[config.mk]
export PLATFORM = ihp-sg13g2
export DESIGN_NAME = alu_share_arbiter
export DESIGN_NICKNAME = d
export VERILOG_FILES = /design/src/rtl/alu_share_arbiter.sv
export SDC_FILE = /design/constraint.sdc
export NUM_CORES = 1
export LEC_CHECK = 0
export BUFFER_PORTS_ARGS = -buffer_cell sg13g2_buf_2
export CORE_MARGIN = 25
export CORE_UTILIZATION = 30
export CTS_BUF_LIST = sg13g2_buf_2
export DETAILED_ROUTE_END_ITERATION = 12
export GPL_TIMING_DRIVEN = 0
export SKIP_LAST_GASP = 1
export SYNTH_ARGS = -nofsm -noshare
export SYNTH_HDL_FRONTEND = slang
export SYNTH_SLANG_ARGS = --single-unit
[constraint.sdc]
create_clock -name clk -period 1.5 [get_ports clk]
set_input_delay 0.45 -clock clk [delete_from_list [all_inputs] [get_ports clk]]
set_output_delay 0.45 -clock clk [all_outputs]
set_load 0.005 [all_outputs]
[src/rtl/alu_share_arbiter.sv]
// rtl/alu_share_arbiter.sv - round-robin sharing of one combinational ALU between two requesters
// Optional macro ALU_ARB_STATS_EN adds grant and stall counters.
module alu_share_arbiter #(
   parameter int DATA_W     = 32,
   parameter int OP_W       = 4,
   parameter bit RESET_PRIO = 1'b0
) (
   input  logic              clk,
   input  logic              rst,
   input  logic              r0_valid,
   output logic              r0_ready,
   input  logic [DATA_W-1:0] r0_a,
   input  logic [DATA_W-1:0] r0_b,
   input  logic [OP_W-1:0]   r0_op,
   output logic              r0_rsp_valid,
   input  logic              r0_rsp_ready,
   output logic [DATA_W-1:0] r0_result,
   output logic [2:0]        r0_flags,
   input  logic              r1_valid,
   output logic              r1_ready,
   input  logic [DATA_W-1:0] r1_a,
   input  logic [DATA_W-1:0] r1_b,
   input  logic [OP_W-1:0]   r1_op,
   output logic              r1_rsp_valid,
   input  logic              r1_rsp_ready,
   output logic [DATA_W-1:0] r1_result,
   output logic [2:0]        r1_flags,
   output logic [DATA_W-1:0] alu_a,
   output logic [DATA_W-1:0] alu_b,
   output logic [OP_W-1:0]   alu_op,
   input  logic [DATA_W-1:0] alu_result,
   input  logic              alu_overflow,
   input  logic              alu_carryout,
   input  logic              alu_zero,
`ifdef ALU_ARB_STATS_EN
   output logic [31:0]       grant_cnt0,
   output logic [31:0]       grant_cnt1,
   output logic [31:0]       stall_cnt,
`endif
   output logic              busy,
   output logic              owner
);

   typedef enum logic [1:0] {IDLE, EXEC, RESP} state_t;

   state_t            state;
   logic              ptr;
   logic              owner_q;
   logic              busy_q;
   logic              rsp0_q;
   logic              rsp1_q;
   logic [DATA_W-1:0] a_q;
   logic [DATA_W-1:0] b_q;
   logic [OP_W-1:0]   op_q;
   logic [DATA_W-1:0] res_q;
   logic [2:0]        flags_q;
   logic              winner;
   logic              grant;
   logic              rsp_ack;

   // Pointer only matters under contention; a lone requester always wins.
   assign winner   = (r0_valid && r1_valid) ? ptr : r1_valid;
   assign r0_ready = !rst && (state == IDLE) && r0_valid && !winner;
   assign r1_ready = !rst && (state == IDLE) && r1_valid && winner;
   assign grant    = r0_ready || r1_ready;
   assign rsp_ack  = owner_q ? r1_rsp_ready : r0_rsp_ready;

   assign alu_a        = a_q;
   assign alu_b        = b_q;
   assign alu_op       = op_q;
   assign r0_result    = res_q;
   assign r1_result    = res_q;
   assign r0_flags     = flags_q;
   assign r1_flags     = flags_q;
   assign r0_rsp_valid = rsp0_q;
   assign r1_rsp_valid = rsp1_q;
   assign busy         = busy_q;
   assign owner        = owner_q;

   always_ff @(posedge clk) begin
      if (rst) begin
         state   <= IDLE;
         ptr     <= RESET_PRIO;
         owner_q <= RESET_PRIO;
         busy_q  <= 1'b0;
         rsp0_q  <= 1'b0;
         rsp1_q  <= 1'b0;
         a_q     <= '0;
         b_q     <= '0;
         op_q    <= '0;
         res_q   <= '0;
         flags_q <= '0;
      end else begin
         case (state)
            IDLE: begin
               if (grant) begin
                  a_q     <= winner ? r1_a : r0_a;
                  b_q     <= winner ? r1_b : r0_b;
                  op_q    <= winner ? r1_op : r0_op;
                  owner_q <= winner;
                  ptr     <= ~winner;
                  busy_q  <= 1'b1;
                  state   <= EXEC;
               end
            end
            EXEC: begin
               res_q   <= alu_result;
               flags_q <= {alu_overflow, alu_carryout, alu_zero};
               rsp0_q  <= ~owner_q;
               rsp1_q  <= owner_q;
               state   <= RESP;
            end
            RESP: begin
               if (rsp_ack) begin
                  rsp0_q <= 1'b0;
                  rsp1_q <= 1'b0;
                  busy_q <= 1'b0;
                  state  <= IDLE;
               end
            end
            default: state <= IDLE;
         endcase
      end
   end

`ifdef ALU_ARB_STATS_EN
   // A cycle where both requesters are stalled still counts once.
   always_ff @(posedge clk) begin
      if (rst) begin
         grant_cnt0 <= '0;
         grant_cnt1 <= '0;
         stall_cnt  <= '0;
      end else begin
         if (r0_ready) grant_cnt0 <= grant_cnt0 + 32'd1;
         if (r1_ready) grant_cnt1 <= grant_cnt1 + 32'd1;
         if ((r0_valid && !r0_ready) || (r1_valid && !r1_ready))
            stall_cnt <= stall_cnt + 32'd1;
      end
   end
`else
   // Statistics counters are not built in this configuration.
`endif

endmodule

==> Yosys cells after proc, flatten, opt, wreduce, memory -nomap -nowiden <==
Index checks and enable logic that the tools add are counted.
Widths: inputs -> output; s select.
{ "totals": {"ff_bits": 110, "latch_bits": 0, "mem_bits_rw": 0, "mem_bits_ro": 0, "out_inout_bits": 144, "n_memories": 0} }
{ "classes": {"add_sub_neg": 0, "mul": 0, "n_div": 0, "magnitude_cmp": 0, "eq_ne": 4, "shift": 0, "muxes": 13, "bitwise_logic": 2, "reduce_logical": 16} }
{ "op_table": {"columns": ["cell", "n"], "rows": [
  ["$mux 32", 2],
  ["$logic_and 1x1->1", 6],
  ["$pmux 1 s2", 3],
  ["$pmux 2 s3", 1],
  ["$reduce_and 2->1", 3],
  ["$mux 1", 4],
  ["$mux 2", 2],
  ["$mux 4", 1],
  ["$ne 2x2->1 const B", 2],
  ["$reduce_bool 2->1", 2],
  ["$reduce_and 3->1", 1],
  ["$eq 2x1->1 const B", 1],
  ["$eq 2x2->1 const B", 1],
  ["$logic_not 1->1", 2],
  ["$logic_not 2->1", 1],
  ["$not 1->1", 2],
  ["$logic_or 1x1->1", 1]
]} }

==> Longest topological paths before layout <==
Gate-level depths: netlist of run 1.
{ "depth": {"depth_word": 7, "ltp_mapped": 7} }

==> Least setup slack after synthesis of run 1 <==
No wires, ideal clock.
{ "synth_timing": {"path_kind": "input to output", "from": "in rst", "to": "out r1_ready", "t_arrival_ns": 0.878, "t_required_ns": 1.050, "slack_ns": 0.172, "path_stages": 4, "cell_sequence": "buf_2 inv_2 and4_1 buf_2"} }
{ "synth_via": {"elab_chain_cells": 4} }
{ "synth_rtl": {"columns": ["element", "line_no", "text"], "rows": [
  ["from (decl)", "9", "input logic rst,"],
  ["$logic_not 1->1", "64", "assign r1_ready = !rst && (state == IDLE) && r1_valid && winner;"],
  ["$logic_and 1x1->1 (3 in series)", "64", null],
  ["to (decl)", "20", "output logic r1_ready,"]
]} }
Every way passes these cells.

==> Worst setup path in the final report of run 1 <==
{ "layout_timing": {"from": "reg state[1]", "to": "out r1_ready"} }
{ "layout_via": {"elab_chain_cells": 4} }
{ "layout_rtl": {"columns": ["element", "line_no", "text"], "rows": [
  ["from (decl)", "46", "state_t state;"],
  ["from (signal assigned)", "82", "state <= IDLE;"],
  ["from (signal assigned)", "103", "state <= EXEC;"],
  ["from (signal assigned)", "111", "state <= RESP;"],
  ["$logic_not 2->1", "64", null],
  ["$logic_and 1x1->1 (3 in series)", "64", null]
]} }
Every way passes these cells.

==> results of run 1 <==
worst min-delay path, stage by stage:
cell,delay (ps)
buf_2,60
nand2_1,30
nand2_1,30
synth_stat cells, types with 3 or more instances:
library cell / n / area share (%)
or2_1: 3 / 0.30
nand2_1: 167 / 13
buf_8: 5 / 1.3
nor3_1: 23 / 2.3
o21ai_1: 24 / 2.4
buf_4: 7 / 1.1
nand2b_1: 3 / 0.30
nor2_1: 46 / 3.7
a22oi_1: 46 / 5.5
buf_1: 53 / 4.2
dfrbpq_1: 110 / 59
buf_2: 8 / 0.80
a21oi_1: 40 / 4.0
flip-flops by register name, summed over array words and instances (netlist names):
signal and count:
alu_op 4, ptr 1, r0_result 32, owner 1
r0_rsp_valid 1, alu_a 32, r1_rsp_valid 1, r0_flags 3
state 2, alu_b 32, busy 1
worst paths after layout:
check            endpoint  slack (ps)  cells after the start
max reg2reg     alu_b[10]          90                      9
min reg2reg  r1_rsp_valid         310                      2
max              r1_ready          10                      4
min              alu_b[8]         220                      3
layout make-up:
class	instances	area, µm²	share of cell area [%]
Clock inverter	2	10.89	0.08141
Buffer	73	705.8	5.278
Multi-Input combinational cell	363	3023	22.61
Tie cell	110	798.3	5.970
Sequential cell	110	5394	40.34
Clock buffer	17	154.2	1.153
Inverter	3	18.14	0.1357
Timing Repair Buffer	365	3268	24.44
per-layer routing:
layer / global-route usage, % / vias to the layer above / routed length, µm
Metal5: 0 / - / 0
Metal4: 0.08564 / 0 / 699
Metal3: 12.68 / 54 / 13520
Metal2: 18.69 / 2233 / 15690
Metal1: - / 2754 / -
kinds of logic (layout without fill, tap and decap cells):
group	count (synthesis)	after routing	share of synthesized area, %
multiplexers	1	1	0.1992
AO/OA/AOI/OAI	112	112	12.13
buffers and inverters	76	460	7.628
flip-flops	110	110	59.15
other	1	110	0.07966
AND/OR/NAND/NOR	250	250	20.81
stage by stage:
step                      hold slack, ps  area, µm²
after floorplan                    281.6       9903
after global placement             291.0      12800
after detailed placement           289.3      13050
after CTS                          189.1      13410
after global routing               133.9      13370
final                              224.1      13370
repair_timing:
action / CTS / global route
setup buffers: 12 / 1
pin swaps: 3 / 2
gates resized for setup: 15 / 7
hold buffers: 0 / 0
endpoints found under the setup margin: 26 / 31
power by group through the flow:
stage	Combinational, mW	Sequential [mW]	Clock (mW)
2_1_floorplan	0.384	4.44	0
3_3_place_gp	0.920	4.45	0
3_5_place_dp	0.964	4.46	0
4_1_cts	1.00	4.36	0.893
5_1_grt	1.09	4.37	0.990
6_report	0.981	4.36	0.833
placed cells by master (no fill, tap or decap):
cell and count:
nor3_1 23, tiehi 110, inv_1 4, buf_1 93, nor2_2 2, mux2_1 1, a22oi_1 46, nor2_1 46
dfrbpq_1 107, dfrbpq_2 3, or2_1 3, inv_2 1, a21oi_1 40, buf_4 7, nor2b_1 2, nand2b_1 3
buf_8 9, nand2_1 167, o21ai_1 24, a21o_1 2, buf_2 346, nand3_1 2, and4_2 1, and4_1 1
==> results.yml, run 1 <==
power_and_ir_drop:
  p_comb_share_pct: 15.9
  switching_share_pct: 19.24
  p_seq_share_pct: 70.6
  internal_power_mw: 4.988
  power_frac_clock_pct: 13.5
  p_total_mw: 6.178
  p_sw_mw: 1.188
  p_leak_nw: 1063
  ir_drop_v: 0.005170
  p_per_area_nw_per_um2: 462.0
logic_synthesis:
  synth.distinct_cells: 22
  synth-seq-cells: 110
  yosysWarnings: 1
  ys.flop_type: "dfrbpq_1"
  syn_inst: 550
  synthesis.area_um2: 9112
  syn_avg_cell_area_um2: 16.57
  seq_area_frac_synth_pct: 59.15
worst_setup_path:
  critical_path_required_ps: 1050
  end_kind: "output port"
  path_max_fanout: 4
  crit_type: "reg2out"
  slowest_delay_ps: 230
  path_cells: "nor2_2 > and4_2 > buf_8 > buf_8"
  crit_start: "state[1]"
  cpMostUsedCell: "buf_8"
  r2r_start: "state[1]"
  critPathArrivalTime_ps: 1040
  worstSetupStartpointType: "register"
  crit_family: "simple AND/OR/NAND/NOR gates"
  critPathBufInv: 2
  crit_slowest_cell: "and4_2"
floorplan:
  start_util_pct: 30.83
  die_width_um: 224.3
  io_pins: 321
  chipHeight_um: 224.3
  taps: 0
  die-area_um2: 50300
  num_rows: 45
  coreArea_um2: 29560
route:
  first_pass_iters: 4
  drcViolationCount: 0
  antenna_left: 0
  vias: 5041
  wl_mm: 29.91
  vias_per_cell: 4.833
  post_drt_wl_per_cell_um: 28.68
  drt_iter0_markers: 263
clock_tree:
  cts-root-buf: "buf_2"
  clk_path_buf_depth: 2
  h-tree-depth: 4
  clock_latency_ps: 370
  numCtsBuffers: 17
  clk_pin_slew_ps: 90
  cts_sinks: 110
  cts_tree: "built"
timing:
  relSlewSlack_pct: 91.81
  fin_crit_ps: 1485
  skew_ps: 8.155
  layout_setup_ws_ps: 14.99
  hold_violations: 0
  fanout_violations: 1
  setup_violations: 0
  fmax_ghz: 0.6734
  rsz0062_at_grt: "true"
  drv_slew: 0
  fin_tns_setup_ps: 0
  finalCritPeriodShare_pct: 99.00
  tightest_slew_ps: 205.4
placed_design:
  dpl.cell_count: 1013
  dp_hpwl_mm: 25.34
  portBuffers: 319
  dp_slack_ps: -319.4
  place_congestion: 0.5947
global_route:
  grt_max_degree: 17
  grt_pass1_wl_mm: 42.08
  grt_usage_pct: 7.711
  grt_antenna_before_repair: 0
  overflow: 0
  grt_pass1_vias: 5361
layout:
  area_delta_synth_final_pct: 46.75
  layout.nets: 1220
  nFillCells: 1903
  fin_cells: 1043
  postLayoutCoreUtil_pct: 45.24
  drive_gt1_share_pct: 35.38
  n_antenna_cell: 0
worst_hold_path:
  hp-start: "r1_b[8]"
  hold_path_class: "in2reg"
outcome:
  status: "finished, violations left"
  violations: "fanout limit"
run:
  max_cap_viol_count: 0
Power figures use the tool's default switching activity.
==> run 2, diff against run 1 <==
--- a/config.mk
+++ b/config.mk
@@ -7,10 +7,11 @@
 export LEC_CHECK = 0
 export BUFFER_PORTS_ARGS = -buffer_cell sg13g2_buf_2
 export CORE_MARGIN = 25
-export CORE_UTILIZATION = 30
+export CORE_UTILIZATION = 47
 export CTS_BUF_LIST = sg13g2_buf_2
 export DETAILED_ROUTE_END_ITERATION = 12
 export GPL_TIMING_DRIVEN = 0
+export PLACE_DENSITY = 0.84
 export SKIP_LAST_GASP = 1
 export SYNTH_ARGS = -nofsm -noshare
 export SYNTH_HDL_FRONTEND = slang
==> results.yml, run 2 (same netlist as run 1, synthesis figures left out) <==
worst_setup_path:
  worstSetupStartpointType: "register"
  path_max_fanout: 4
  critical_path_required_ps: 1050
  crit_type: "reg2out"
  end_kind: "output port"
  critPathArrivalTime_ps: 1000
timing:
  drv_slew: 0
  skew_ps: 10.49
  setup_violations: 0
  fin_crit_ps: 1448
  hold_violations: 0
  rsz0062_at_grt: "true"
  tightest_slew_ps: 187.8
  fanout_violations: 1
  relSlewSlack_pct: 92.51
  finalCritPeriodShare_pct: 96.56
  fmax_ghz: 0.6904
global_route:
  grt.busiest_layer: "Metal2"
  overflow: 0
  metal4_usage_pct: 0.1727
  metal3_usage_pct: 16.04
  grt_max_degree: 17
  metal2_usage_pct: 24.90
  grt_pass1_wl_mm: 39.82
  grt_usage_pct: 10.04
  grt_antenna_before_repair: 0
  grt_pass1_vias: 5328
run:
  max_cap_viol_count: 0
placed_design:
  place_area_um2: 13050
  portBuffers: 319
  dp_hpwl_mm: 24.03
  place_congestion: 0.6167
floorplan:
  coreArea_um2: 18880
  die-area_um2: 35810
  taps: 0
  start_util_pct: 48.27
  chipHeight_um: 189.2
  num_rows: 36
  die_width_um: 189.2
  io_pins: 321
layout:
  multiInputGateArea_um2: 3023
  layout.nets: 1222
  n_antenna_cell: 0
  regArea_um2: 5394
  postLayoutCoreUtil_pct: 70.88
  final_common_cell: "buf_2"
  layout_common_cells: "342 x buf_2, 167 x nand2_1, 110 x tiehi, 107 x dfrbpq_1, 99 x buf_1"
  finalInstanceArea_um2: 13380
  area_delta_synth_final_pct: 46.83
  nFillCells: 968
  drive_gt1_share_pct: 34.93
route:
  post_drt_wl_per_cell_um: 26.65
  vias_per_cell: 4.881
  vias: 5101
  drt_iter0_markers: 310
  antenna_left: 0
  drcViolationCount: 0
  first_pass_iters: 4
  wl_mm: 27.85
clock_tree:
  clk_path_buf_depth: 2
  cts_sinks: 110
  clock_latency_ps: 340
  clk_pin_slew_ps: 90
  cts_hold_buf: 0
  cts-root-buf: "buf_2"
  h-tree-depth: 4
  numCtsBuffers: 17
  cts_tree: "built"
power_and_ir_drop:
  ir_drop_v: 0.01265
  p_leak_nw: 417.4
  p_per_area_nw_per_um2: 460.5
outcome:
  violations: "fanout limit"
  status: "finished, violations left"
worst_hold_path:
  hold_path_class: "in2reg"
==> run 2: worst max-delay path, cell delays in order, from the launching register on <==
cell and delay (ps):
dfrbpq_2 210, nor2_2 90, and4_2 220, buf_8 90, buf_8 60
==> run 2: worst paths after layout <==
| check | slack (ps) | to | cells past startpoint | startpoint |
|---|---|---|---|---|
| setup / recovery | 50 | r1_ready | 4 | state[1] |
| hold / removal | 260 | alu_b[16] | 3 | r1_b[16] |
| setup reg to reg | 110 | alu_b[5] | 9 | state[1] |
| hold reg to reg | 320 | r0_result[15] | 2 | r0_result[15] |
==> run 2: final cells by class <==
type | count | share of cell area [%]
inverters | 3 | 0.1356
plain buffers | 73 | 5.275
tie cells | 110 | 5.967
repair buffers | 367 | 24.48
flip-flops and latches | 110 | 40.32
clock inverters | 2 | 0.08137
multi-input cells | 363 | 22.59
clock buffers | 17 | 1.153
==> run 2: repair_timing <==
item | 4_1_cts | 5_1_grt
endpoints found under the setup margin | 17 | 27
gates cloned | 0 | 0
gates resized for setup | 15 | 2
setup buffers | 10 | 5
pin swaps | 3 | 2
==> run 2: metal layers <==
metal	up-vias	routed length (µm)
Metal4	0	624
Metal1	2762	-
Metal5	-	0
Metal2	2242	14920
Metal3	97	12310
==> run 2: where the power goes <==
part           internal (mW)  total [mW]  switching, mW
combinational          0.497       0.977          0.480
sequential              4.27        4.37         0.0990
clock                  0.227       0.818          0.591
total                   4.99        6.16           1.17
==> run 2: metrics by stage <==
stage	TNS (ps)	setup slack [ps]	hold slack, ps	std cells	power [mW]
finish	0	51.58	255.6	1045	6.161
global route	-100.5	-56.34	202.7	1045	6.386
CTS	-93.30	-47.65	237.4	1042	6.186
detailed placement	-7096	-250.1	297.4	1013	5.405
global placement	-91.94	-53.76	286.4	978	5.345
floorplan	0	171.6	281.6	659	4.826
==> run 3, diff against run 2 <==
--- a/config.mk
+++ b/config.mk
@@ -6,12 +6,14 @@
 export NUM_CORES = 1
 export LEC_CHECK = 0
 export BUFFER_PORTS_ARGS = -buffer_cell sg13g2_buf_2
+export CELL_PAD_IN_SITES_DETAIL_PLACEMENT = 1
+export CELL_PAD_IN_SITES_GLOBAL_PLACEMENT = 2
 export CORE_MARGIN = 25
-export CORE_UTILIZATION = 47
+export CORE_UTILIZATION = 27
 export CTS_BUF_LIST = sg13g2_buf_2
 export DETAILED_ROUTE_END_ITERATION = 12
 export GPL_TIMING_DRIVEN = 0
-export PLACE_DENSITY = 0.84
+export PLACE_DENSITY_LB_ADDON = 0.1
 export SKIP_LAST_GASP = 1
 export SYNTH_ARGS = -nofsm -noshare
 export SYNTH_HDL_FRONTEND = slang
==> results.yml, run 3 (same netlist as run 1, synthesis figures left out) <==
outcome:
  status: "finished, violations left"
  violations: "fanout limit"
worst_setup_path:
  slowest_delay_ps: 220
  crit_slowest_cell: "dfrbpq_2"
  r2r_cells: 15
  end_kind: "output port"
  path_max_fanout: 3
  r2r_start: "ptr"
  crit_start: "ptr"
  ff2ff_setup_slack_ps: 120
  worstSetupStartpointType: "register"
  critPathArrivalTime_ps: 1040
  cpMostUsedCell: "buf_8"
  crit_type: "reg2out"
  worstSetupEndpoint: "r1_ready"
  worst_r2r_endpoint: "alu_a[13]"
  critical_path_required_ps: 1050
  path_cells: "nand2b_1 > and4_1 > buf_8 > buf_8"
layout:
  drive_gt1_share_pct: 35.70
  n_antenna_cell: 0
  area_delta_synth_final_pct: 48.29
  final_common_cell: "buf_2"
  finalInstanceArea_um2: 13510
  layout_common_cells: "349 x buf_2, 167 x nand2_1, 110 x tiehi, 107 x dfrbpq_1, 100 x buf_1"
  layout.nets: 1233
power_and_ir_drop:
  p_seq_share_pct: 70.1
  p_sw_mw: 1.215
  power_frac_clock_pct: 13.7
  internal_power_mw: 5.004
  p_per_area_nw_per_um2: 460.3
  p_comb_share_pct: 16.2
  switching_share_pct: 19.53
  p_leak_nw: 1189
  ir_drop_v: 0.005776
route:
  drt_iter0_markers: 152
  first_pass_iters: 4
  drcViolationCount: 0
  post_drt_wl_per_cell_um: 29.81
  antenna_left: 0
  vias: 4965
  wl_mm: 31.48
  vias_per_cell: 4.702
clock_tree:
  cts_tree: "built"
  numCtsBuffers: 17
  h-tree-depth: 4
  cts-root-buf: "buf_2"
  clk_pin_slew_ps: 90
  cts_sinks: 110
  clock_latency_ps: 370
  cts_hold_buf: 0
  clk_path_buf_depth: 2
timing:
  tightest_slew_ps: 207.5
  rsz0062_at_grt: "true"
  finalCritPeriodShare_pct: 99.14
  fmax_ghz: 0.6725
  layout_setup_ws_ps: 12.94
  setup_violations: 0
  skew_ps: 11.83
  drv_slew: 0
  hold_violations: 0
  fanout_violations: 1
  relSlewSlack_pct: 91.72
  fin_crit_ps: 1487
floorplan:
  chipHeight_um: 233.7
  start_util_pct: 27.46
  num_rows: 48
  die-area_um2: 54620
  io_pins: 321
  die_width_um: 233.7
  coreArea_um2: 33180
  taps: 0
global_route:
  overflow: 0
  grt_max_degree: 17
  grt_pass1_wl_mm: 44.45
  grt_usage_pct: 7.564
  grt_pass1_vias: 5635
  grt_antenna_before_repair: 0
placed_design:
  place_congestion: 0.5974
  dp_slack_ps: -323.0
  dp_hpwl_mm: 26.65
  portBuffers: 319
  place_area_um2: 13050
run:
  max_cap_viol_count: 0
worst_hold_path:
  hold_path_class: "in2reg"
run 3: changes by cell type in the layout (fill, tap and decap cells not counted), sizes merged:
cell / change
buf: +11
run 3: worst min-delay path by stage:
| stage | startpoint | end | slack (ps) | depth (start not counted) |
|---|---|---|---|---|
| finish | r1_b[17] | alu_b[17] | 220 | 3 |
| global route | r1_b[24] | alu_b[24] | 130 | 3 |
| CTS | r1_b[17] | alu_b[17] | 180 | 3 |
| detailed placement | r1_rsp_valid | r1_rsp_valid | 290 | 2 |
| global placement | r1_rsp_valid | r1_rsp_valid | 290 | 2 |
| floorplan | r1_rsp_valid | r1_rsp_valid | 280 | 2 |
run 3: routing by layer:
metal	up-vias	wire length [µm]	GRT usage, %
Metal1	2778	-	-
Metal2	2171	15810	16.78
Metal3	16	15570	13.73
Metal4	0	103	0
Metal5	-	0	0
run 3: metrics by stage:
step,util (%),TNS (ps),cells,hold WS (ps),power (mW)
6_report,40.72,0,1056,221.4,6.220
3_5_place_dp,39.33,-10590,1013,292.5,5.437
5_1_grt,40.72,-291.1,1056,127.4,6.522
2_1_floorplan,-,0,659,281.6,4.826
3_3_place_gp,38.57,-144.0,978,290.4,5.392
4_1_cts,40.56,-1083,1051,180.8,6.290
run 3: power groups by stage:
stage / Combinational [mW] / Clock, mW / Sequential [mW]
floorplan: 0.384 / 0 / 4.44
global placement: 0.939 / 0 / 4.45
detailed placement: 0.974 / 0 / 4.46
CTS: 1.02 / 0.913 / 4.36
global route: 1.13 / 1.02 / 4.37
finish: 1.01 / 0.850 / 4.36
run 3: worst max-delay path, delay by kind of cell (launching register included):
| family | cells | cell delay (ps) |
|---|---|---|
| buf+inv | 2 | 160 |
| simple gates | 2 | 290 |
| flops | 1 | 220 |
run 3: timing repair:
| action | 4_1_cts | 5_1_grt |
|---|---|---|
| gates resized for setup | 14 | 18 |
| pin swaps | 3 | 2 |
| setup buffers | 19 | 8 |
| endpoints found under the setup margin | 26 | 46 |
run 3: layout make-up:
class,instances,area [µm²]
Fill cell,2516,19670
Sequential cell,110,5394
Timing Repair Buffer,379,3404
Multi-Input combinational cell,363,3032
Tie cell,110,798.3
Buffer,72,700.4
Clock buffer,17,154.2
Inverter,3,18.14
Clock inverter,2,10.89
